This run uses the ASAP7 PDK with modified .lib files. The gates' delay, capacitance and power values were changed, so the results differ from those of the original ASAP7. The other PDK files (.lef, .gds, wire RC) are unchanged.

<file path="src/rtl/plab2_proc_pic_pkg.sv">
// Shared definitions for the multi-source programmable interrupt controller.
//   state_e        : controller FSM encoding (2 bits)
//   PIC_MODE_FIXED : tie-break towards the lowest requesting index
//   PIC_MODE_RR    : tie-break starting at the round-robin pointer
package plab2_proc_pic_pkg;

  typedef enum logic [1:0] {
    STATE_IDLE = 2'd0,
    STATE_ACK  = 2'd1,
    STATE_RESP = 2'd2,
    STATE_HOLD = 2'd3
  } state_e;

  localparam logic PIC_MODE_FIXED = 1'b0;
  localparam logic PIC_MODE_RR    = 1'b1;

endpackage

</file>
<file path="src/rtl/plab2_proc_pic_arbiter.sv">
// Combinational winner selection for the interrupt controller.
//   req_i     : request vector, bit i from source i
//   prio_i    : flattened priorities, field i = [i*p_prio_bits +: p_prio_bits]
//   rr_ptr_i  : first index considered on a tie in round-robin mode
//   mode_i    : PIC_MODE_FIXED or PIC_MODE_RR
//   winner_o  : index of the selected source (0 when nothing requests)
//   any_req_o : at least one request bit is set
module plab2_proc_pic_arbiter
  import plab2_proc_pic_pkg::*;
#(
  parameter int p_num_src   = 4,
  parameter int p_prio_bits = 2,
  localparam int IW         = $clog2(p_num_src)
) (
  input  logic [p_num_src-1:0]             req_i,
  input  logic [p_num_src*p_prio_bits-1:0] prio_i,
  input  logic [IW-1:0]                    rr_ptr_i,
  input  logic                             mode_i,
  output logic [IW-1:0]                    winner_o,
  output logic                             any_req_o
);

  logic [p_prio_bits-1:0] max_prio_s;
  logic                   found_s;
  int                     base_s;
  int                     idx_s;

  // Two passes: find the highest requesting priority, then scan for the
  // first requester holding it, starting at 0 (fixed) or rr_ptr (round-robin).
  always_comb begin
    max_prio_s = '0;
    any_req_o  = 1'b0;
    winner_o   = '0;
    found_s    = 1'b0;
    idx_s      = 0;
    if (mode_i == PIC_MODE_RR) begin
      base_s = int'(rr_ptr_i);
    end else begin
      base_s = 0;
    end
    for (int i = 0; i < p_num_src; i++) begin
      if (req_i[i] && (!any_req_o || (prio_i[i*p_prio_bits +: p_prio_bits] > max_prio_s))) begin
        max_prio_s = prio_i[i*p_prio_bits +: p_prio_bits];
        any_req_o  = 1'b1;
      end else begin
        max_prio_s = max_prio_s;
      end
    end
    for (int k = 0; k < p_num_src; k++) begin
      // Wrap without a modulo so non-power-of-two source counts work.
      idx_s = base_s + k;
      if (idx_s >= p_num_src) begin
        idx_s = idx_s - p_num_src;
      end else begin
        idx_s = idx_s;
      end
      if (!found_s && req_i[idx_s] && (prio_i[idx_s*p_prio_bits +: p_prio_bits] == max_prio_s)) begin
        found_s  = 1'b1;
        winner_o = IW'(idx_s);
      end else begin
        found_s  = found_s;
      end
    end
  end

endmodule

</file>
<file path="src/rtl/plab2_proc_pic_multi.sv">
// Multi-source programmable interrupt controller (IDLE -> ACK -> RESP -> HOLD).
//   clk_i          : clock
//   reset_i        : synchronous active-high reset
//   intr_rq_i      : level requests, held until acknowledged
//   prio_wr_en_i   : per-source priority write enables
//   prio_wr_data_i : flattened priority write data
//   mode_i         : tie-break mode, sampled only in IDLE
//   intr_rdy_i     : per-target delivery accept
//   intr_ack_o     : one-hot acknowledge (ACK state)
//   intr_val_o     : one-hot delivery (RESP state)
//   intr_id_o      : index of current grant, 0 when none
//   busy_o         : controller not in IDLE
module plab2_proc_pic_multi
  import plab2_proc_pic_pkg::*;
#(
  parameter int p_num_src   = 4,
  parameter int p_prio_bits = 2,
  parameter int p_holdoff   = 15,
  localparam int IW         = $clog2(p_num_src)
) (
  input  logic                             clk_i,
  input  logic                             reset_i,
  input  logic [p_num_src-1:0]             intr_rq_i,
  input  logic [p_num_src-1:0]             prio_wr_en_i,
  input  logic [p_num_src*p_prio_bits-1:0] prio_wr_data_i,
  input  logic                             mode_i,
  input  logic [p_num_src-1:0]             intr_rdy_i,
  output logic [p_num_src-1:0]             intr_ack_o,
  output logic [p_num_src-1:0]             intr_val_o,
  output logic [IW-1:0]                    intr_id_o,
  output logic                             busy_o
);

  // Counter needs at least one bit even when HOLD is skipped.
  localparam int CW = (p_holdoff > 0) ? $clog2(p_holdoff + 1) : 1;
  localparam logic [CW-1:0] HOLD_LOAD = (p_holdoff > 0) ? CW'(p_holdoff - 1) : '0;
  localparam logic [p_num_src-1:0] ONE_N = {{(p_num_src-1){1'b0}}, 1'b1};

  state_e                           state_q, state_d;
  logic [IW-1:0]                    grant_q, grant_d;
  logic [IW-1:0]                    rr_ptr_q, rr_ptr_d;
  logic [CW-1:0]                    cnt_q, cnt_d;
  logic [p_num_src*p_prio_bits-1:0] prio_q, prio_d;
  logic [p_num_src-1:0]             ack_q, ack_d;
  logic [p_num_src-1:0]             val_q, val_d;
  logic [IW-1:0]                    id_q, id_d;
  logic                             busy_q, busy_d;
  logic [IW-1:0]                    winner_s;
  logic                             any_req_s;

  // The arbiter sees the registered priorities, so a write in the sampling
  // cycle only affects the following selection.
  plab2_proc_pic_arbiter #(
    .p_num_src   (p_num_src),
    .p_prio_bits (p_prio_bits)
  ) u_arbiter (
    .req_i     (intr_rq_i),
    .prio_i    (prio_q),
    .rr_ptr_i  (rr_ptr_q),
    .mode_i    (mode_i),
    .winner_o  (winner_s),
    .any_req_o (any_req_s)
  );

  // Per-source priority register update.
  always_comb begin
    prio_d = prio_q;
    for (int i = 0; i < p_num_src; i++) begin
      if (prio_wr_en_i[i]) begin
        prio_d[i*p_prio_bits +: p_prio_bits] = prio_wr_data_i[i*p_prio_bits +: p_prio_bits];
      end else begin
        prio_d[i*p_prio_bits +: p_prio_bits] = prio_q[i*p_prio_bits +: p_prio_bits];
      end
    end
  end

  // FSM next state, grant latch, round-robin pointer and holdoff counter.
  always_comb begin
    state_d  = state_q;
    grant_d  = grant_q;
    rr_ptr_d = rr_ptr_q;
    cnt_d    = cnt_q;
    case (state_q)
      STATE_IDLE: begin
        if (any_req_s) begin
          grant_d = winner_s;
          state_d = STATE_ACK;
        end else begin
          state_d = STATE_IDLE;
        end
      end
      STATE_ACK: begin
        state_d = STATE_RESP;
      end
      STATE_RESP: begin
        if (intr_rdy_i[grant_q]) begin
          if (grant_q == IW'(p_num_src - 1)) begin
            rr_ptr_d = '0;
          end else begin
            rr_ptr_d = grant_q + IW'(1);
          end
          if (p_holdoff == 0) begin
            state_d = STATE_IDLE;
          end else begin
            state_d = STATE_HOLD;
            cnt_d   = HOLD_LOAD;
          end
        end else begin
          state_d = STATE_RESP;
        end
      end
      STATE_HOLD: begin
        if (cnt_q == '0) begin
          state_d = STATE_IDLE;
        end else begin
          cnt_d = cnt_q - CW'(1);
        end
      end
      default: begin
        state_d = STATE_IDLE;
      end
    endcase
  end

  // Outputs are decoded from the next state so they register alongside it.
  always_comb begin
    ack_d  = '0;
    val_d  = '0;
    id_d   = '0;
    busy_d = (state_d != STATE_IDLE);
    case (state_d)
      STATE_ACK: begin
        ack_d = ONE_N << grant_d;
        id_d  = grant_d;
      end
      STATE_RESP: begin
        val_d = ONE_N << grant_d;
        id_d  = grant_d;
      end
      default: begin
        id_d = '0;
      end
    endcase
  end

  // State and output registers with synchronous reset.
  always_ff @(posedge clk_i) begin
    if (reset_i) begin
      state_q  <= STATE_IDLE;
      grant_q  <= '0;
      rr_ptr_q <= '0;
      cnt_q    <= '0;
      prio_q   <= '0;
      ack_q    <= '0;
      val_q    <= '0;
      id_q     <= '0;
      busy_q   <= 1'b0;
    end else begin
      state_q  <= state_d;
      grant_q  <= grant_d;
      rr_ptr_q <= rr_ptr_d;
      cnt_q    <= cnt_d;
      prio_q   <= prio_d;
      ack_q    <= ack_d;
      val_q    <= val_d;
      id_q     <= id_d;
      busy_q   <= busy_d;
    end
  end

  assign intr_ack_o = ack_q;
  assign intr_val_o = val_q;
  assign intr_id_o  = id_q;
  assign busy_o     = busy_q;

endmodule
</file>
<file path="config.mk">
export PLATFORM = asap7
export DESIGN_NAME = plab2_proc_pic_multi
export DESIGN_NICKNAME = d
export VERILOG_FILES = /design/src/rtl/plab2_proc_pic_pkg.sv /design/src/rtl/plab2_proc_pic_arbiter.sv /design/src/rtl/plab2_proc_pic_multi.sv
export SDC_FILE = /design/constraint.sdc
export NUM_CORES = 1
export LEC_CHECK = 0
export BUFFER_PORTS_ARGS = -buffer_cell BUFx2_ASAP7_75t_R
export CORE_ASPECT_RATIO = 0.7
export CORE_MARGIN = 2.5
export CORE_UTILIZATION = 30
export CORNER = TC
export CTS_BUF_LIST = BUFx16f_ASAP7_75t_R
export DETAILED_ROUTE_END_ITERATION = 10
export SLEW_MARGIN = 10
export SYNTH_ARGS = -nofsm -noshare
export SYNTH_HDL_FRONTEND = slang
export SYNTH_SLANG_ARGS = --single-unit
export TC_NLDM_LIB_FILES = /design/modified/asap7sc7p5t_AO_RVT_TT_nldm_211120.lib /design/modified/asap7sc7p5t_INVBUF_RVT_TT_nldm_220122.lib /design/modified/asap7sc7p5t_OA_RVT_TT_nldm_211120.lib /design/modified/asap7sc7p5t_SIMPLE_RVT_TT_nldm_211120.lib /design/modified/asap7sc7p5t_SEQ_RVT_TT_nldm_220123.lib
</file>
<file path="constraint.sdc">
# times in ps, capacitances in fF
create_clock -name clk_i -period 1220 [get_ports clk_i]
set_clock_uncertainty 15 [all_clocks]
set_input_delay 61 -clock clk_i [delete_from_list [all_inputs] [get_ports clk_i]]
set_output_delay 61 -clock clk_i [all_outputs]
set_load 1 [all_outputs]
</file>
<file path="asap7_excerpts/config.mk">
# Some lines of asap7/config.mk
# A value set with ?= is a default, which the design's own settings replace.
export DONT_USE_CELLS          = *x1p*_ASAP7* *xp*_ASAP7*
export DONT_USE_CELLS          += SDF* ICG*
export IO_PLACER_H             ?= M4
export IO_PLACER_V             ?= M5
export MIN_ROUTING_LAYER       ?= M2
export MIN_CLK_ROUTING_LAYER   ?= M4
export MAX_ROUTING_LAYER       ?= M7
</file>
<file path="asap7_excerpts/tech.lef">
# Some lines of asap7/lef/asap7_tech_1x_201209.lef
LAYER M2
  TYPE ROUTING ;
  DIRECTION HORIZONTAL ;
  WIDTH 0.018 ;
  PITCH 0.045 0.036 ;
END M2
LAYER M3
  TYPE ROUTING ;
  DIRECTION VERTICAL ;
  PITCH 0.036 ;
  WIDTH 0.018 ;
END M3
LAYER M4
  TYPE ROUTING ;
  DIRECTION HORIZONTAL ;
  PITCH 0.048 ;
  WIDTH 0.024 ;
END M4
LAYER M5
  TYPE ROUTING ;
  DIRECTION VERTICAL ;
  PITCH 0.048 ;
  WIDTH 0.024 ;
END M5
LAYER M6
  TYPE ROUTING ;
  DIRECTION HORIZONTAL ;
  PITCH 0.064 ;
  WIDTH 0.032 ;
END M6
LAYER M7
  TYPE ROUTING ;
  DIRECTION VERTICAL ;
  PITCH 0.064 ;
  WIDTH 0.032 ;
  TYPE ROUTING ;
  DIRECTION VERTICAL ;
END M7
# Some lines of asap7/lef/asap7sc7p5t_28_R_1x_220121a.lef
SITE asap7sc7p5t
  CLASS CORE ;
  SIZE 0.054 BY 0.270 ;
END asap7sc7p5t
</file>
<file path="asap7_excerpts/setRC.tcl">
# Some lines of asap7/setRC.tcl
# kohm/um and fF/um, for estimates until the routed wires are extracted.
set_layer_rc -layer M2 -resistance 4.62311E-02 -capacitance 1.84542E-01
set_layer_rc -layer M3 -resistance 3.63251E-02 -capacitance 1.53955E-01
set_layer_rc -layer M4 -resistance 2.03083E-02 -capacitance 1.89434E-01
set_layer_rc -layer M5 -resistance 1.93005E-02 -capacitance 1.71593E-01
set_layer_rc -layer M6 -resistance 1.18619E-02 -capacitance 1.76146E-01
set_layer_rc -layer M7 -resistance 1.25311E-02 -capacitance 1.47030E-01
set_wire_rc -signal -resistance 3.23151E-02 -capacitance 1.73323E-01
set_wire_rc -clock -resistance 5.13971E-02 -capacitance 1.44549E-01
</file>
<file path="asap7_excerpts/modified/cells.lib">
/* modified .lib: these are not the original PDK's values */
/* Excerpt of the modified library that the flow read. It holds, for a selection of cell families,
   the type with the most instances after synthesis of run 1. Some cells of the worst setup path
   after synthesis of run 1 are included. Some of that path's arcs have their delay table, with only
   the index points near the path's slews and loads. Where several tables fit an arc's edges, the
   slowest sets its delay; tables that set no delay on this path are left out. Further tables are
   examples, with their first few index points only. Units and nominal conditions, the same in each
   file, are given once. Other cells, attributes and tables are omitted. */
/* /design/modified/asap7sc7p5t_AO_RVT_TT_nldm_211120.lib (modified) */
library (asap7sc7p5t_AO_RVT_TT_nldm_211120) {
  delay_model : table_lookup;
  capacitive_load_unit (1,ff);
  leakage_power_unit : "1pW";
  time_unit : "1ps";
  voltage_unit : "1V";
  nom_voltage : 0.7;
  lu_table_template (delay_template_7x7_x1) {
    variable_1 : input_net_transition;
    variable_2 : total_output_net_capacitance;
  }
  cell (AO21x1_ASAP7_75t_R) {
    area : 0.08748;
    leakage_power () {
      value : 148.026;
    }
    pin (Y) {
      direction : output;
      function : "(A1 * A2) + (B)";
      max_capacitance : 46.08;
    }
    pin (A1) {
      direction : input;
      capacitance : 0.594947;
    }
    pin (A2) {
      direction : input;
      capacitance : 0.609921;
    }
    pin (B) {
      direction : input;
      capacitance : 0.610689;
    }
  }
  cell (AOI211x1_ASAP7_75t_R) {
    area : 0.17496;
    pin (Y) {
      direction : output;
      function : "(!A1 * !B * !C) + (!A2 * !B * !C)";
      max_capacitance : 46.08;
      timing () {
        related_pin : "A1";
        timing_sense : negative_unate;
        timing_type : combinational;
        cell_fall (delay_template_7x7_x1) {
          index_1 ("10, 20");
          index_2 ("5.76, 11.52");
          values ( \
            "61.5433, 106.849", \
            "64.9432, 110.09" \
          );
        }
      }
    }
    pin (A1) {
      direction : input;
      capacitance : 0.878847;
    }
    pin (A2) {
      direction : input;
      capacitance : 0.968412;
    }
    pin (B) {
      direction : input;
      capacitance : 0.942319;
    }
    pin (C) {
      direction : input;
      capacitance : 1.03168;
    }
  }
}
/* /design/modified/asap7sc7p5t_INVBUF_RVT_TT_nldm_220122.lib (modified) */
library (asap7sc7p5t_INVBUF_RVT_TT_nldm_211120) {
  lu_table_template (delay_template_7x7_x1) {
    variable_1 : input_net_transition;
    variable_2 : total_output_net_capacitance;
  }
  cell (BUFx2_ASAP7_75t_R) {
    area : 0.0729;
    leakage_power () {
      value : 125.512;
    }
    pin (Y) {
      direction : output;
      function : "A";
      max_capacitance : 92.16;
      timing () {
        related_pin : "A";
        timing_sense : positive_unate;
        timing_type : combinational;
        cell_rise (delay_template_7x7_x1) {
          index_1 ("5, 10");
          index_2 ("1.44, 2.88, 5.76");
          values ( \
            "17.3105, 20.6996, 26.8069", \
            "19.1276, 22.4455, 28.6647" \
          );
        }
      }
    }
    pin (A) {
      direction : input;
      capacitance : 0.630449;
    }
  }
  cell (INVx1_ASAP7_75t_R) {
    area : 0.04374;
    leakage_power () {
      value : 47.5777;
    }
    pin (Y) {
      direction : output;
      function : "!A";
      max_capacitance : 46.08;
      timing () {
        related_pin : "A";
        timing_sense : negative_unate;
        timing_type : combinational;
        cell_rise (delay_template_7x7_x1) {
          index_1 ("5, 10, 20");
          index_2 ("0.72, 1.44");
          values ( \
            "5.24943, 7.47935", \
            "6.61151, 8.82808", \
            "8.81083, 11.6041" \
          );
        }
      }
    }
    pin (A) {
      direction : input;
      capacitance : 0.700519;
    }
  }
}
/* /design/modified/asap7sc7p5t_OA_RVT_TT_nldm_211120.lib (modified) */
library (asap7sc7p5t_OA_RVT_TT_nldm_211120) {
  lu_table_template (delay_template_7x7_x1) {
    variable_1 : input_net_transition;
    variable_2 : total_output_net_capacitance;
  }
  power_lut_template (power_template_7x7_x1) {
    variable_1 : input_transition_time;
    variable_2 : total_output_net_capacitance;
  }
  cell (OA211x2_ASAP7_75t_R) {
    area : 0.11664;
    leakage_power () {
      value : 109.328;
    }
    pin (Y) {
      direction : output;
      function : "(A1 * B * C) + (A2 * B * C)";
      max_capacitance : 92.16;
      timing () {
        related_pin : "B";
        timing_sense : positive_unate;
        timing_type : combinational;
        when : "(A1 * A2 * C)";
        cell_fall (delay_template_7x7_x1) {
          index_1 ("80, 160");
          index_2 ("1.44, 2.88, 5.76");
          values ( \
            "79.5383, 84.8016, 93.1315", \
            "106.911, 112.883, 121.999" \
          );
        }
      }
      internal_power () {
        related_pin : "C";
        when : "(!A1 * A2 * B)";
        rise_power (power_template_7x7_x1) {
          index_1 ("5, 10, 20");
          index_2 ("1.44, 2.88");
          values ( \
            "0.131365, 0.13568", \
            "0.129989, 0.134401", \
            "0.129009, 0.133083" \
          );
        }
      }
    }
    pin (A1) {
      direction : input;
      capacitance : 0.556425;
    }
    pin (A2) {
      direction : input;
      capacitance : 0.589275;
    }
    pin (B) {
      direction : input;
      capacitance : 0.448946;
    }
    pin (C) {
      direction : input;
      capacitance : 0.461078;
    }
  }
  cell (OA33x2_ASAP7_75t_R) {
    area : 0.1458;
    pin (Y) {
      direction : output;
      function : "(A1 * B1) + (A1 * B2) + (A1 * B3) + (A2 * B1) + (A2 * B2) + (A2 * B3) + (A3 * B1) + (A3 * B2) + (A3 * B3)";
      max_capacitance : 92.16;
      timing () {
        related_pin : "B1";
        timing_sense : positive_unate;
        timing_type : combinational;
        when : "(A1 * !A2 * !A3 * !B2 * !B3)";
        cell_rise (delay_template_7x7_x1) {
          index_1 ("10, 20, 40, 80");
          index_2 ("1.44, 2.88");
          values ( \
            "34.861, 39.8662", \
            "39.0711, 44.0828", \
            "47.4685, 52.4255", \
            "59.4084, 64.5304" \
          );
        }
      }
    }
    pin (A1) {
      direction : input;
      capacitance : 0.587958;
    }
    pin (A2) {
      direction : input;
      capacitance : 0.553846;
    }
    pin (A3) {
      direction : input;
      capacitance : 0.627503;
    }
    pin (B1) {
      direction : input;
      capacitance : 0.625703;
    }
    pin (B2) {
      direction : input;
      capacitance : 0.603604;
    }
    pin (B3) {
      direction : input;
      capacitance : 0.666978;
    }
  }
}
/* /design/modified/asap7sc7p5t_SIMPLE_RVT_TT_nldm_211120.lib (modified) */
library (asap7sc7p5t_SIMPLE_RVT_TT_nldm_211120) {
  lu_table_template (delay_template_7x7_x1) {
    variable_1 : input_net_transition;
    variable_2 : total_output_net_capacitance;
  }
  power_lut_template (power_template_7x7_x1) {
    variable_1 : input_transition_time;
    variable_2 : total_output_net_capacitance;
  }
  cell (AND2x4_ASAP7_75t_R) {
    area : 0.1458;
    pin (Y) {
      direction : output;
      function : "(A * B)";
      max_capacitance : 184.32;
      timing () {
        related_pin : "A";
        timing_sense : positive_unate;
        timing_type : combinational;
        cell_rise (delay_template_7x7_x1) {
          index_1 ("10, 20");
          index_2 ("2.88, 5.76");
          values ( \
            "27.5705, 32.4667", \
            "30.6539, 35.5308" \
          );
        }
      }
    }
    pin (A) {
      direction : input;
      capacitance : 1.03305;
    }
    pin (B) {
      direction : input;
      capacitance : 0.996281;
    }
  }
  cell (AND3x1_ASAP7_75t_R) {
    area : 0.08748;
    leakage_power () {
      value : 104.79;
    }
    pin (Y) {
      direction : output;
      function : "(A * B * C)";
      max_capacitance : 46.08;
    }
    pin (A) {
      direction : input;
      capacitance : 0.595653;
    }
    pin (B) {
      direction : input;
      capacitance : 0.558545;
    }
    pin (C) {
      direction : input;
      capacitance : 0.557813;
    }
  }
  cell (NAND2x1_ASAP7_75t_R) {
    area : 0.08748;
    leakage_power () {
      value : 72.9884;
    }
    pin (Y) {
      direction : output;
      function : "(!A) + (!B)";
      max_capacitance : 46.08;
      timing () {
        related_pin : "A";
        timing_sense : negative_unate;
        timing_type : combinational;
        cell_rise (delay_template_7x7_x1) {
          index_1 ("40, 80");
          index_2 ("0.72, 1.44, 2.88");
          values ( \
            "19.8383, 23.5479, 29.895", \
            "27.1478, 32.4082, 40.8755" \
          );
        }
      }
      internal_power () {
        related_pin : "B";
        rise_power (power_template_7x7_x1) {
          index_1 ("5, 10");
          index_2 ("0.72, 1.44, 2.88");
          values ( \
            "0.139604, 0.145158, 0.149656", \
            "0.134112, 0.138463, 0.143496" \
          );
        }
      }
    }
    pin (A) {
      direction : input;
      capacitance : 0.930772;
    }
    pin (B) {
      direction : input;
      capacitance : 0.930911;
    }
  }
  cell (NOR3x1_ASAP7_75t_R) {
    area : 0.16038;
    leakage_power () {
      value : 121.792;
    }
    pin (Y) {
      direction : output;
      function : "(!A * !B * !C)";
      max_capacitance : 46.08;
      timing () {
        related_pin : "C";
        timing_sense : negative_unate;
        timing_type : combinational;
        cell_rise (delay_template_7x7_x1) {
          index_1 ("20, 40");
          index_2 ("0.72, 1.44, 2.88, 5.76");
          values ( \
            "21.7992, 25.9553, 33.899, 49.6284", \
            "26.0033, 30.7046, 39.399, 55.4788" \
          );
        }
      }
    }
    pin (A) {
      direction : input;
      capacitance : 1.10531;
    }
    pin (B) {
      direction : input;
      capacitance : 1.0737;
    }
    pin (C) {
      direction : input;
      capacitance : 1.03757;
    }
  }
  cell (OR3x1_ASAP7_75t_R) {
    area : 0.08748;
    leakage_power () {
      value : 120.52;
    }
    pin (Y) {
      direction : output;
      function : "(A) + (B) + (C)";
      max_capacitance : 46.08;
      timing () {
        related_pin : "A";
        timing_sense : positive_unate;
        timing_type : combinational;
        cell_rise (delay_template_7x7_x1) {
          index_1 ("5, 10");
          index_2 ("0.72, 1.44");
          values ( \
            "10.9099, 13.4193", \
            "12.2839, 14.7886" \
          );
        }
      }
    }
    pin (A) {
      direction : input;
      capacitance : 0.514613;
    }
    pin (B) {
      direction : input;
      capacitance : 0.481164;
    }
    pin (C) {
      direction : input;
      capacitance : 0.481413;
    }
  }
  cell (XOR2x2_ASAP7_75t_R) {
    area : 0.16038;
    leakage_power () {
      value : 162.721;
    }
    pin (Y) {
      direction : output;
      function : "(A * !B) + (!A * B)";
      max_capacitance : 92.16;
      timing () {
        related_pin : "A";
        timing_sense : positive_unate;
        timing_type : combinational;
        when : "!B";
        cell_rise (delay_template_7x7_x1) {
          index_1 ("5, 10, 20");
          index_2 ("1.44, 2.88, 5.76");
          values ( \
            "23.0693, 26.9818, 33.6871", \
            "24.2774, 28.1872, 34.8924", \
            "26.5175, 30.409, 37.0908" \
          );
        }
      }
    }
    pin (A) {
      direction : input;
      capacitance : 0.709044;
    }
    pin (B) {
      direction : input;
      capacitance : 0.748464;
    }
  }
}
/* /design/modified/asap7sc7p5t_SEQ_RVT_TT_nldm_220123.lib (modified) */
library (asap7sc7p5t_SEQ_RVT_TT_nldm_220123) {
  lu_table_template (delay_template_7x7) {
    variable_1 : input_net_transition;
    variable_2 : total_output_net_capacitance;
  }
  power_lut_template (passive_power_template_7x1) {
    variable_1 : input_transition_time;
  }
  cell (DFFHQNx1_ASAP7_75t_R) {
    area : 0.2916;
    leakage_power () {
      value : 165.411;
    }
    pin (QN) {
      direction : output;
      function : "IQN";
      max_capacitance : 46.08;
      timing () {
        related_pin : "CLK";
        timing_sense : non_unate;
        timing_type : rising_edge;
        cell_fall (delay_template_7x7) {
          index_1 ("5, 10, 20");
          index_2 ("2.88, 5.76");
          values ( \
            "83.1123, 100.633", \
            "85.5632, 103.085", \
            "90.1756, 107.702" \
          );
        }
      }
    }
    pin (CLK) {
      direction : input;
      capacitance : 0.560188;
      internal_power () {
        when : "(!D * !QN)";
        fall_power (passive_power_template_7x1) {
          index_1 ("5, 10");
          values ( \
            "0.327087, 0.325131" \
          );
        }
      }
    }
    pin (D) {
      direction : input;
      capacitance : 0.65941;
    }
    ff (IQN,IQNN) {
      clocked_on : "CLK";
      next_state : "!D";
    }
  }
}
</file>
The following results are with the modified .lib, not the original.
## Use of the excerpt's cells after synthesis of run 1

Cells by type:

| cell | number | total area (µm²) |
|---|---|---|
| INVx1 | 41 | 1.793 |
| NAND2x1 | 32 | 2.799 |
| DFFHQNx1 | 29 | 8.456 |
| OA211x2 | 28 | 3.266 |
| AND3x1 | 19 | 1.662 |
| AO21x1 | 19 | 1.662 |
| OR3x1 | 10 | 0.875 |
| BUFx2 | 10 | 0.729 |
| NOR3x1 | 6 | 0.962 |
| AOI211x1 | 5 | 0.875 |
| XOR2x2 | 2 | 0.321 |
| AND2x4 | 1 | 0.146 |
| OA33x2 | 1 | 0.146 |
| types not in the excerpt (25) | 75 | 8.602 |
| total | 278 | 32.295 |

## Cell delays on the worst setup path before layout of run 1

OpenSTA, ideal clock, no wires.

| launch | value |
|---|---|
| path type | register -> register |
| launch clock arrival | 0.0 ps |

Arcs:

| cell | arc | edges | input transition (ps) | fanout | load capacitance (fF) | cell delay (ps) | arrival at the output (ps) |
|---|---|---|---|---|---|---|---|
| DFFHQNx1 | CLK->QN | rise->fall | 0.0 | 6 | 4.20 | 88.7 | 88.7 |
| NAND2x1 | A->Y | fall->rise | 61.0 | 1 | 0.62 | 23.0 | 111.7 |
| OA33x2 | B1->Y | rise->rise | 22.7 | 2 | 1.59 | 40.7 | 152.5 |
| AND2x4 | A->Y | rise->rise | 18.9 | 1 | 0.87 | 26.9 | 179.4 |
| AOI211x1 | A1->Y | rise->fall | 10.2 | 8 | 6.31 | 65.9 | 245.3 |
| OA211x2 | B->Y | fall->fall | 122.8 | 1 | 1.04 | 92.6 | 337.9 |
| NOR3x1 | C->Y | fall->rise | 22.5 | 2 | 2.56 | 32.8 | 370.7 |
| OA31x2 | A2->Y | rise->rise | 52.1 | 1 | 0.57 | 47.8 | 418.5 |
| OA31x2 | B1->Y | rise->rise | 13.3 | 3 | 2.02 | 40.8 | 459.4 |
| AND2x2 | B->Y | rise->rise | 20.8 | 4 | 3.40 | 39.5 | 498.8 |
| AND3x2 | A->Y | rise->rise | 27.6 | 1 | 0.66 | 42.1 | 540.9 |

| at the end point | value |
|---|---|
| arrival time | 540.9 ps |
| required time | 1,175.5 ps |
| setup slack | 634.6 ps |

The following results are with the modified .lib, not the original.
==> results.md, run 1 <==
- Max FO, Critical Path: 10
- Grt ovf: 0
- Setup CP Type: flop to flop
- Area leader, netlist: DFFHQNx1
- Die area: 238 sq um
- DP Cell Count: 362
- WL per Instance: a little under 2 um
- Most frequent cells in the layout: INVx1, BUFx2, NAND2x1
- Leakage power: around 28 nW
- GRT Overall Usage: roughly 3.7%
- GP Congestion: around 0.54
- PnR Total Power: approximately 0.11 mW
- Clk Latency, worst-skew pair: 42 ps
- Outcome: complete, no violations
- VDD IR max: 701 uV
- Post-synth ARST share: 0%
- Top layer reached by signal wires: M5
- Maximum number of pins on one net before global-route repair: 28
- RSZ-0062 raised after global routing: false
- Slew headroom: 48.6%
- Core footprint: 103 sq um
- Proportion of layout cells with a drive suffix above 1: 38.3%
- Antenna Cells: 0
- Vias: 2565
- Distinct cells, synth: 38
- Pwr per Cell Area: 2820 mW/mm^2
- Max-Cap Viols: 0
- ANT nets after route: 0
- CP Launch Type: flop
- CP arrival: 646 ps
- Worst endpoint required time: 1228 ps
- CTS Buf Count: 5
- 1st-iter DRT viols: 54
- # IOs: 34
- Synth Instances: ~280
- Top cell type's share of synthesized area: 26.2%
- M2 Wirelength: 331 um
- Final nets: 330
- Cell breakdown of the critical path: INVx1 > AOI22x1 > AOI22x1 > AOI211x1 > OA211x2 > NOR3x1 > NOR2x2 > AOI221x1 > OA211x2 > AND3x2
- Setup tns final: 0 ps
- Hold Crit Class: primary input to flop
- Routed WL: 731 um
- Synth Flop Type: DFFHQNx1
- Die W: approximately 17 um
- Final Hold Viols: 0
- Vias per inst: 6.93
- First-pass GRT wire length: 1160 um
- Cell family with most CP delay: compound AO/OA/AOI/OAI gates
- Reg clk slew, reported paths: 11 ps
- Tcrit/Tclk final: 52.3%
- Starting density of the core: 31.3%
- Synthesis warning total: 1
- Filler cell count: a little under 500
- Worst-margin pin slew: 164 ps
- Die height: between 10 and 15 um
- DRT Pass-1 Iters: 4
- Area of the multi-input gates: 21.1 sq um
- Setup violation total in the final timing report: 0
- Seq cells post-synth: 29
- Final Slew Violations: 0
- Post-DP HPWL: 601 um
- Placed Area: 35.6 sq um
- Worst stage delay on the critical path: roughly 100 ps
- Clock Path Buffers: 2
- # resized after CTS: 0
- M3 wire len: approximately 300 um
- H-tree depth reported by CTS: 2
- Syn Nets: 301
- Register area: ~8.5 sq um
- Postcts setup bufs: 0
- Top cells by area, synth: DFFHQNx1, OA211x2, NAND2x1
- # rows: 31
- Crit path time final: 638 ps
- Seq/Total Area, Yosys: 26.2%
- Port Buffers: 33
- WP buf/inv: 1
- Clock Sinks: 29
- Mean area per synthesized cell: 0.116 sq um
- Synthesized area: 32.3 sq um
- Slowest stage cell, crit path: OA211x2
- Max Clk Rate: 1570 MHz
- CTS tree: done
- Crit path capture type: flop
- Final cell count without fillers: 370
- Area delta synth->final: 16.7%
- Final instance area: about 38 sq um
- Commonest non-fill, non-tap cell in the layout: INVx1
- Hold_buf cts: 0
- Clk root buf: BUFx16f
- DRC violations left: 0
- Vias in the first global route: roughly 2300
- M4 wire length: slightly below 90 um
final timing paths:
path | depth (start not counted) | slack [ps] | end | start
min reg2reg | 1 | 80 | cnt_q[3]$_SDFFE_PP0P_ | cnt_q[3]$_SDFFE_PP0P_
max reg2reg | 10 | 582 | intr_val_o[1]$_SDFF_PP0_ | prio_q[3]$_SDFFE_PP0P_
max | 10 | 582 | intr_val_o[1]$_SDFF_PP0_ | prio_q[3]$_SDFFE_PP0P_
min | 2 | 30 | cnt_q[3]$_SDFFE_PP0P_ | reset_i
where the power goes:
| part | internal [mW] | switching, mW |
|---|---|---|
| Clock | 0.0224 | 0.0162 |
| Combinational | 0.0160 | 0.0268 |
| Sequential | 0.0206 | 0.00426 |
| Total | 0.0590 | 0.0472 |
through the flow:
| stage | util, % | hold slack (ps) | setup WS, ps |
|---|---|---|---|
| after floorplan | - | 41.1 | 635 |
| after global placement | 34.6 | 77.7 | 589 |
| after detailed placement | 34.6 | 77.1 | 578 |
| after CTS | 36.6 | 30.5 | 582 |
| after global routing | 36.6 | 32.4 | 553 |
| final | 36.6 | 29.9 | 582 |
flip-flops by register name (all words and copies together) (netlist names):
register,flops
busy_o,1
intr_id_o,2
prio_q,8
grant_q,2
intr_ack_o,4
cnt_q,4
rr_ptr_q,2
intr_val_o,4
state_q,2
per-layer routing:
layer,up-vias,global-route usage [%]
M7,-,0
M3,127,5.86
M6,0,0
M4,15,2.23
M1,1043,-
M2,1380,9.36
M5,0,0.749
area by class of cell:
class / count / area share, %
flip-flops and latches: 29 / 22.4
inverters: 43 / 5.07
well taps: 62 / 4.80
repair buffers: 33 / 6.38
clock buffers: 6 / 5.10
multi-input cells: 195 / 55.8
clock inverters: 2 / 0.387
cells in the mapped netlist, types with 3 or more instances:
master,n
INVx1,41
NAND2x1,32
DFFHQNx1,29
OA211x2,28
AND3x1,19
AO21x1,19
OA21x2,13
AND2x2,11
BUFx2,10
OR3x1,10
NOR2x1,6
NOR3x1,6
AO221x1,5
AOI211x1,5
AND3x2,4
OR2x2,4
AND4x1,3
AOI21x1,3
NOR2x2,3
OAI21x1,3
cell families after synthesis:
kind of cell,count (synthesis),synth area share [%]
simple gates,104,30.9
compound gates,88,32.8
buf+inv,54,8.62
flops,29,26.2
xor+xnor,3,1.49
(Power assumes the default switching activity.)
==> run 2: changes to the inputs <==
Clock period 1220 ps to 580 ps, I/O delays scaled along.
The following results are with the modified .lib, not the original.
==> run 2 against run 1 <==
First-iteration DRC count up 54%. Final area rose by 3.1%. Final cell count increased by 3.8%. Combinational power increased by 120%. Critical path depth unchanged. Power is 100% higher. Flip-flop and latch count did not move. Register-to-register slack worse by 560 ps. Sequential share of layout area decreased by 0.68 points. Highest routed layer unchanged.
==> results.md, run 2 (same netlist as run 1, synthesis figures left out) <==
- Final nets: 345
- Hold_buf cts: 1
- Crit path time final: ~560 ps
- PnR Total Power: 0.215 mW
- H-tree depth reported by CTS: 2
- GRT Overall Usage: under 10%
- CP arrival: 562 ps
- M3 wire len: roughly 260 um
- Worst-margin pin slew: 97.3 ps
- Clock Path Buffers: 2
- Vias in the first global route: 2276
- Max FO, Critical Path: 13
- Commonest non-fill, non-tap cell in the layout: INVx1
- Maximum number of pins on one net before global-route repair: 28
- Outcome: complete, no violations
- 1st-iter DRT viols: 83
- CTS tree: done
- CP Launch Type: flop
- # rows: 31
- ANT nets after route: 0
- Slew headroom: 69.6%
- Die W: 17.4 um
- Setup violation total in the final timing report: 0
- Leakage power: between 20 and 30 nW
- Postcts setup bufs: 0
- Hold Crit Class: primary input to flop
- Post-route setup slack: ~21 ps
- DRT Pass-1 Iters: 4
- M4 wire length: 107 um
- Grt ovf: 0
- Vias per inst: 6.87
- Clk root buf: BUFx16f
- Routed WL: 726 um
- Max-Cap Viols: 0
- Reg clk slew, reported paths: between 9 and 10 ps
- Area delta synth->final: 20.4%
- M2 Wirelength: 338 um
- Max reg flops: 8
- Placed Area: around 37 sq um
- DP Worst Slack: 23.3 ps
- Final Hold Viols: 0
- Setup CP Type: flop to flop
- Final instance area: 38.9 sq um
- Post-DP HPWL: 605 um
- GP Congestion: 0.565
- Most frequent cells in the layout: INVx1, BUFx2, NAND2x1
- Die height: 13.7 um
- Worst endpoint required time: 583 ps
- Vias: 2639
- Antenna Cells: 0
- Core footprint: 103 sq um
- DRC violations left: 0
- Setup tns final: 0 ps
- # IOs: 34
- Clock Sinks: 29
- First-pass GRT wire length: 1140 um
- Final Slew Violations: 0
- Die area: 238 sq um
- WL per Instance: 1.89 um
- Port Buffers: 33
- CTS Buf Count: 5
- Clk Latency, worst-skew pair: 42 ps
- Tcrit/Tclk final: 96.4%
- Crit path capture type: flop
- Proportion of layout cells with a drive suffix above 1: 41.0%
- RSZ-0062 raised after global routing: false
- VDD IR max: around 1300 uV
- Starting density of the core: 31.3%
- Pwr per Cell Area: 5530 mW/mm^2
- Max Clk Rate: 1790 MHz
- # resized after CTS: 0
- Most flops, register: prio_q
run 2: area by class of cell:
cell class	instances	area [sq um]
Clock buffer	5	1.60
Clock inverter	2	0.102
Fill cell	500	64.2
Inverter	43	1.91
Multi-Input combinational cell	195	21.2
Sequential cell	29	8.46
Tap cell	62	1.81
Timing Repair Buffer	48	3.76
run 2: per-stage QoR:
step | hold WS, ps | std cells | util, %
4_1_cts | 9.96 | 384 | 37.7
3_3_place_gp | 46.2 | 376 | 36.0
2_1_floorplan | 9.08 | 278 | -
3_5_place_dp | 45.6 | 376 | 36.0
6_report | 11.0 | 384 | 37.7
5_1_grt | 8.85 | 384 | 37.7
run 2: per-layer routing:
| metal | up-vias | track usage [%] | share of wire, % |
|---|---|---|---|
| M7 | - | 0 | 0 |
| M6 | 0 | 0 | 0 |
| M5 | 0 | 0.699 | 2.2 |
| M4 | 17 | 2.36 | 15 |
| M3 | 173 | 5.33 | 36 |
| M2 | 1378 | 9.68 | 47 |
| M1 | 1071 | - | - |
run 2: critical path: stages, from the launching register on:
cell and delay [ps]:
DFFHQNx1 77, INVx1 35, AND3x1 38, AO221x1 59, AND2x2 46, OA211x2 49
OR3x1 28, AO221x1 48, OR5x1 35, OA211x2 73, NOR3x1 30
run 2: report_power, final:
part / switching (mW) / internal (mW) / total, mW
registers: 0.00712 / 0.0435 / 0.0506
logic: 0.0592 / 0.0362 / 0.0955
clock network: 0.0299 / 0.0390 / 0.0689
run 2: path summary, 6_finish.rpt:
kind / startpoint / to / slack, ps / depth (start not counted)
max: rr_ptr_q[1]$_SDFFE_PP0P_ / intr_ack_o[2]$_SDFF_PP0_ / 21 / 10
min: prio_wr_data_i[7] / prio_q[7]$_SDFFE_PP0P_ / 11 / 2
min reg2reg: cnt_q[3]$_SDFFE_PP0P_ / cnt_q[3]$_SDFFE_PP0P_ / 80 / 1
max reg2reg: rr_ptr_q[1]$_SDFFE_PP0P_ / intr_ack_o[2]$_SDFF_PP0_ / 21 / 10
==> run 3: changes to the inputs <==
Settings changed: MAX_ROUTING_LAYER set to M5.
The following results are with the modified .lib, not the original.
==> run 3 against run 2 <==
Die area is the same. Final cell count is 0.26% higher. Critical path depth unchanged. Sequential share of layout area about the same. Non-clock buffer count did not move. Combinational power is essentially flat. Final area rose by 0.22%. Power up 1.3%. Setup slack got worse by 0.75 ps. Largest power group unchanged. Highest routed layer unchanged.
==> results.md, run 3 (same netlist as run 1, synthesis figures left out) <==
- Vias in the first global route: roughly 2300
- Worst-margin pin slew: 97.6 ps
- Max reg flops: 8
- Clk root buf: BUFx16f
- Cell breakdown of the critical path: INVx1 > AND3x1 > AO221x1 > AND2x2 > OA211x2 > OR3x1 > AO221x1 > OR5x1 > OA211x2 > NOR3x1
- Setup tns final: 0 ps
- M3 wire len: 281 um
- Reg2Reg Depth: 10
- Vias: 2576
- DRC violations left: 0
- Area delta synth->final: 20.7%
- Setup violation total in the final timing report: 0
- Die height: between 10 and 15 um
- ANT nets after route: 0
- M2 Wirelength: 329 um
- Worst stage delay on the critical path: 77 ps
- DRT Pass-1 Iters: 4
- Core footprint: 103 sq um
- DP Worst Slack: 22.8 ps
- Leakage power: 29.9 nW
- Cell count along the critical path: 10
- CP arrival: 562 ps
- GP Congestion: 0.639
- Reg clk slew, reported paths: 11 ps
- Maximum number of pins on one net before global-route repair: 28
- 1st-iter DRT viols: 90
- Proportion of layout cells with a drive suffix above 1: 41.2%
- Setup CP Type: flop to flop
- Pwr per Cell Area: 5590 mW/mm^2
- Starting density of the core: a little under a third
- CTS Buf Count: 5
- Worst endpoint required time: slightly below 600 ps
- Hold depth: 2
- VDD IR max: ~1400 uV
- Clk Latency, worst-skew pair: 42 ps
- Final Hold Viols: 0
- First-pass GRT wire length: 1160 um
- Clock Sinks: 29
- Final cell count without fillers: between 300 and 400
- CTS tree: done
- Hold Crit Class: primary input to flop
- RSZ-0062 raised after global routing: false
- CP Launch Type: flop
- Max Clk Rate: 1790 MHz
- # IOs: 34
- DP Cell Count: between 300 and 400
- GRT Overall Usage: 4.82%
- Max FO, Critical Path: 13
- Port Buffers: 33
- # rows: 31
- Commonest non-fill, non-tap cell in the layout: INVx1
- Antenna Cells: 0
- Crit path time final: approximately 560 ps
- WP buf/inv: 1
- Final Slew Violations: 0
- Crit path capture type: flop
- Final core occ: 37.8%
- Cell family with most CP delay: compound AO/OA/AOI/OAI gates
- Max-Cap Viols: 0
- Final nets: 345
- Most frequent cells in the layout: INVx1, BUFx2, NAND2x1
- Most flops, register: prio_q
- WL per Instance: 1.90 um
- Die W: 17.4 um
- Post-route setup slack: 20.0 ps
- Die area: 238 sq um
- Post-DP HPWL: just over 600 um
- H-tree depth reported by CTS: 2
- Vias per inst: approximately 6.7
- Slowest stage cell, crit path: DFFHQNx1
- Outcome: complete, no violations
- Tcrit/Tclk final: 96.6%
- Grt ovf: 0
- Routed WL: 731 um
- M4 wire length: 107 um
- Clock Path Buffers: 2
- # resized after CTS: 0
- Slew headroom: 69.5%
[run 3: cell count changes in the layout (fill, tap and decap cells not counted), sizes merged]
cell,delta
INV,+1
[run 3: stage by stage]
step                      power (mW)  instance area, sq um  hold slack, ps
after floorplan                0.131                  32.5            9.08
after global placement         0.147                  37.1            46.1
after detailed placement       0.147                  37.1            45.9
after CTS                      0.219                  39.0            8.12
after global routing           0.228                  39.0            7.27
final                          0.218                  39.0            9.60
[run 3: final timing paths]
check,slack [ps],from,endpoint
max,20,rr_ptr_q[1]$_SDFFE_PP0P_,intr_val_o[3]$_SDFF_PP0_
min,10,prio_wr_data_i[7],prio_q[7]$_SDFFE_PP0P_
max reg2reg,20,rr_ptr_q[1]$_SDFFE_PP0P_,intr_val_o[3]$_SDFF_PP0_
min reg2reg,79,cnt_q[3]$_SDFFE_PP0P_,cnt_q[3]$_SDFFE_PP0P_
[run 3: per-layer routing]
metal | up-vias | global-route usage, % | share of wire [%]
M7 | - | - | 0
M2 | 1349 | 9.46 | 45
M4 | 12 | 2.67 | 15
M5 | 0 | 0.683 | 1.6
M6 | 0 | - | 0
M1 | 1072 | - | -
M3 | 143 | 5.54 | 38
[run 3: cell type report]
| cell class | count | area (sq um) |
|---|---|---|
| clock inverter | 3 | 0.190 |
| multi-input combinational | 195 | 21.2 |
| fill | 516 | 64.1 |
| sequential | 29 | 8.46 |
| clock buffer | 5 | 1.60 |
| timing repair buffer | 48 | 3.76 |
| inverter | 43 | 1.91 |
| tap | 62 | 1.81 |
[run 3: where the power goes]
part           switching [mW]  internal, mW  leakage, nW
Combinational          0.0591        0.0362         22.7
Clock                  0.0323        0.0396         2.52
Sequential            0.00707        0.0434         4.68
[run 3: timing repair]
item,in CTS,in global routing
setup buffers,0,0
hold buffers,1,0
hold endpoints to repair,3,0
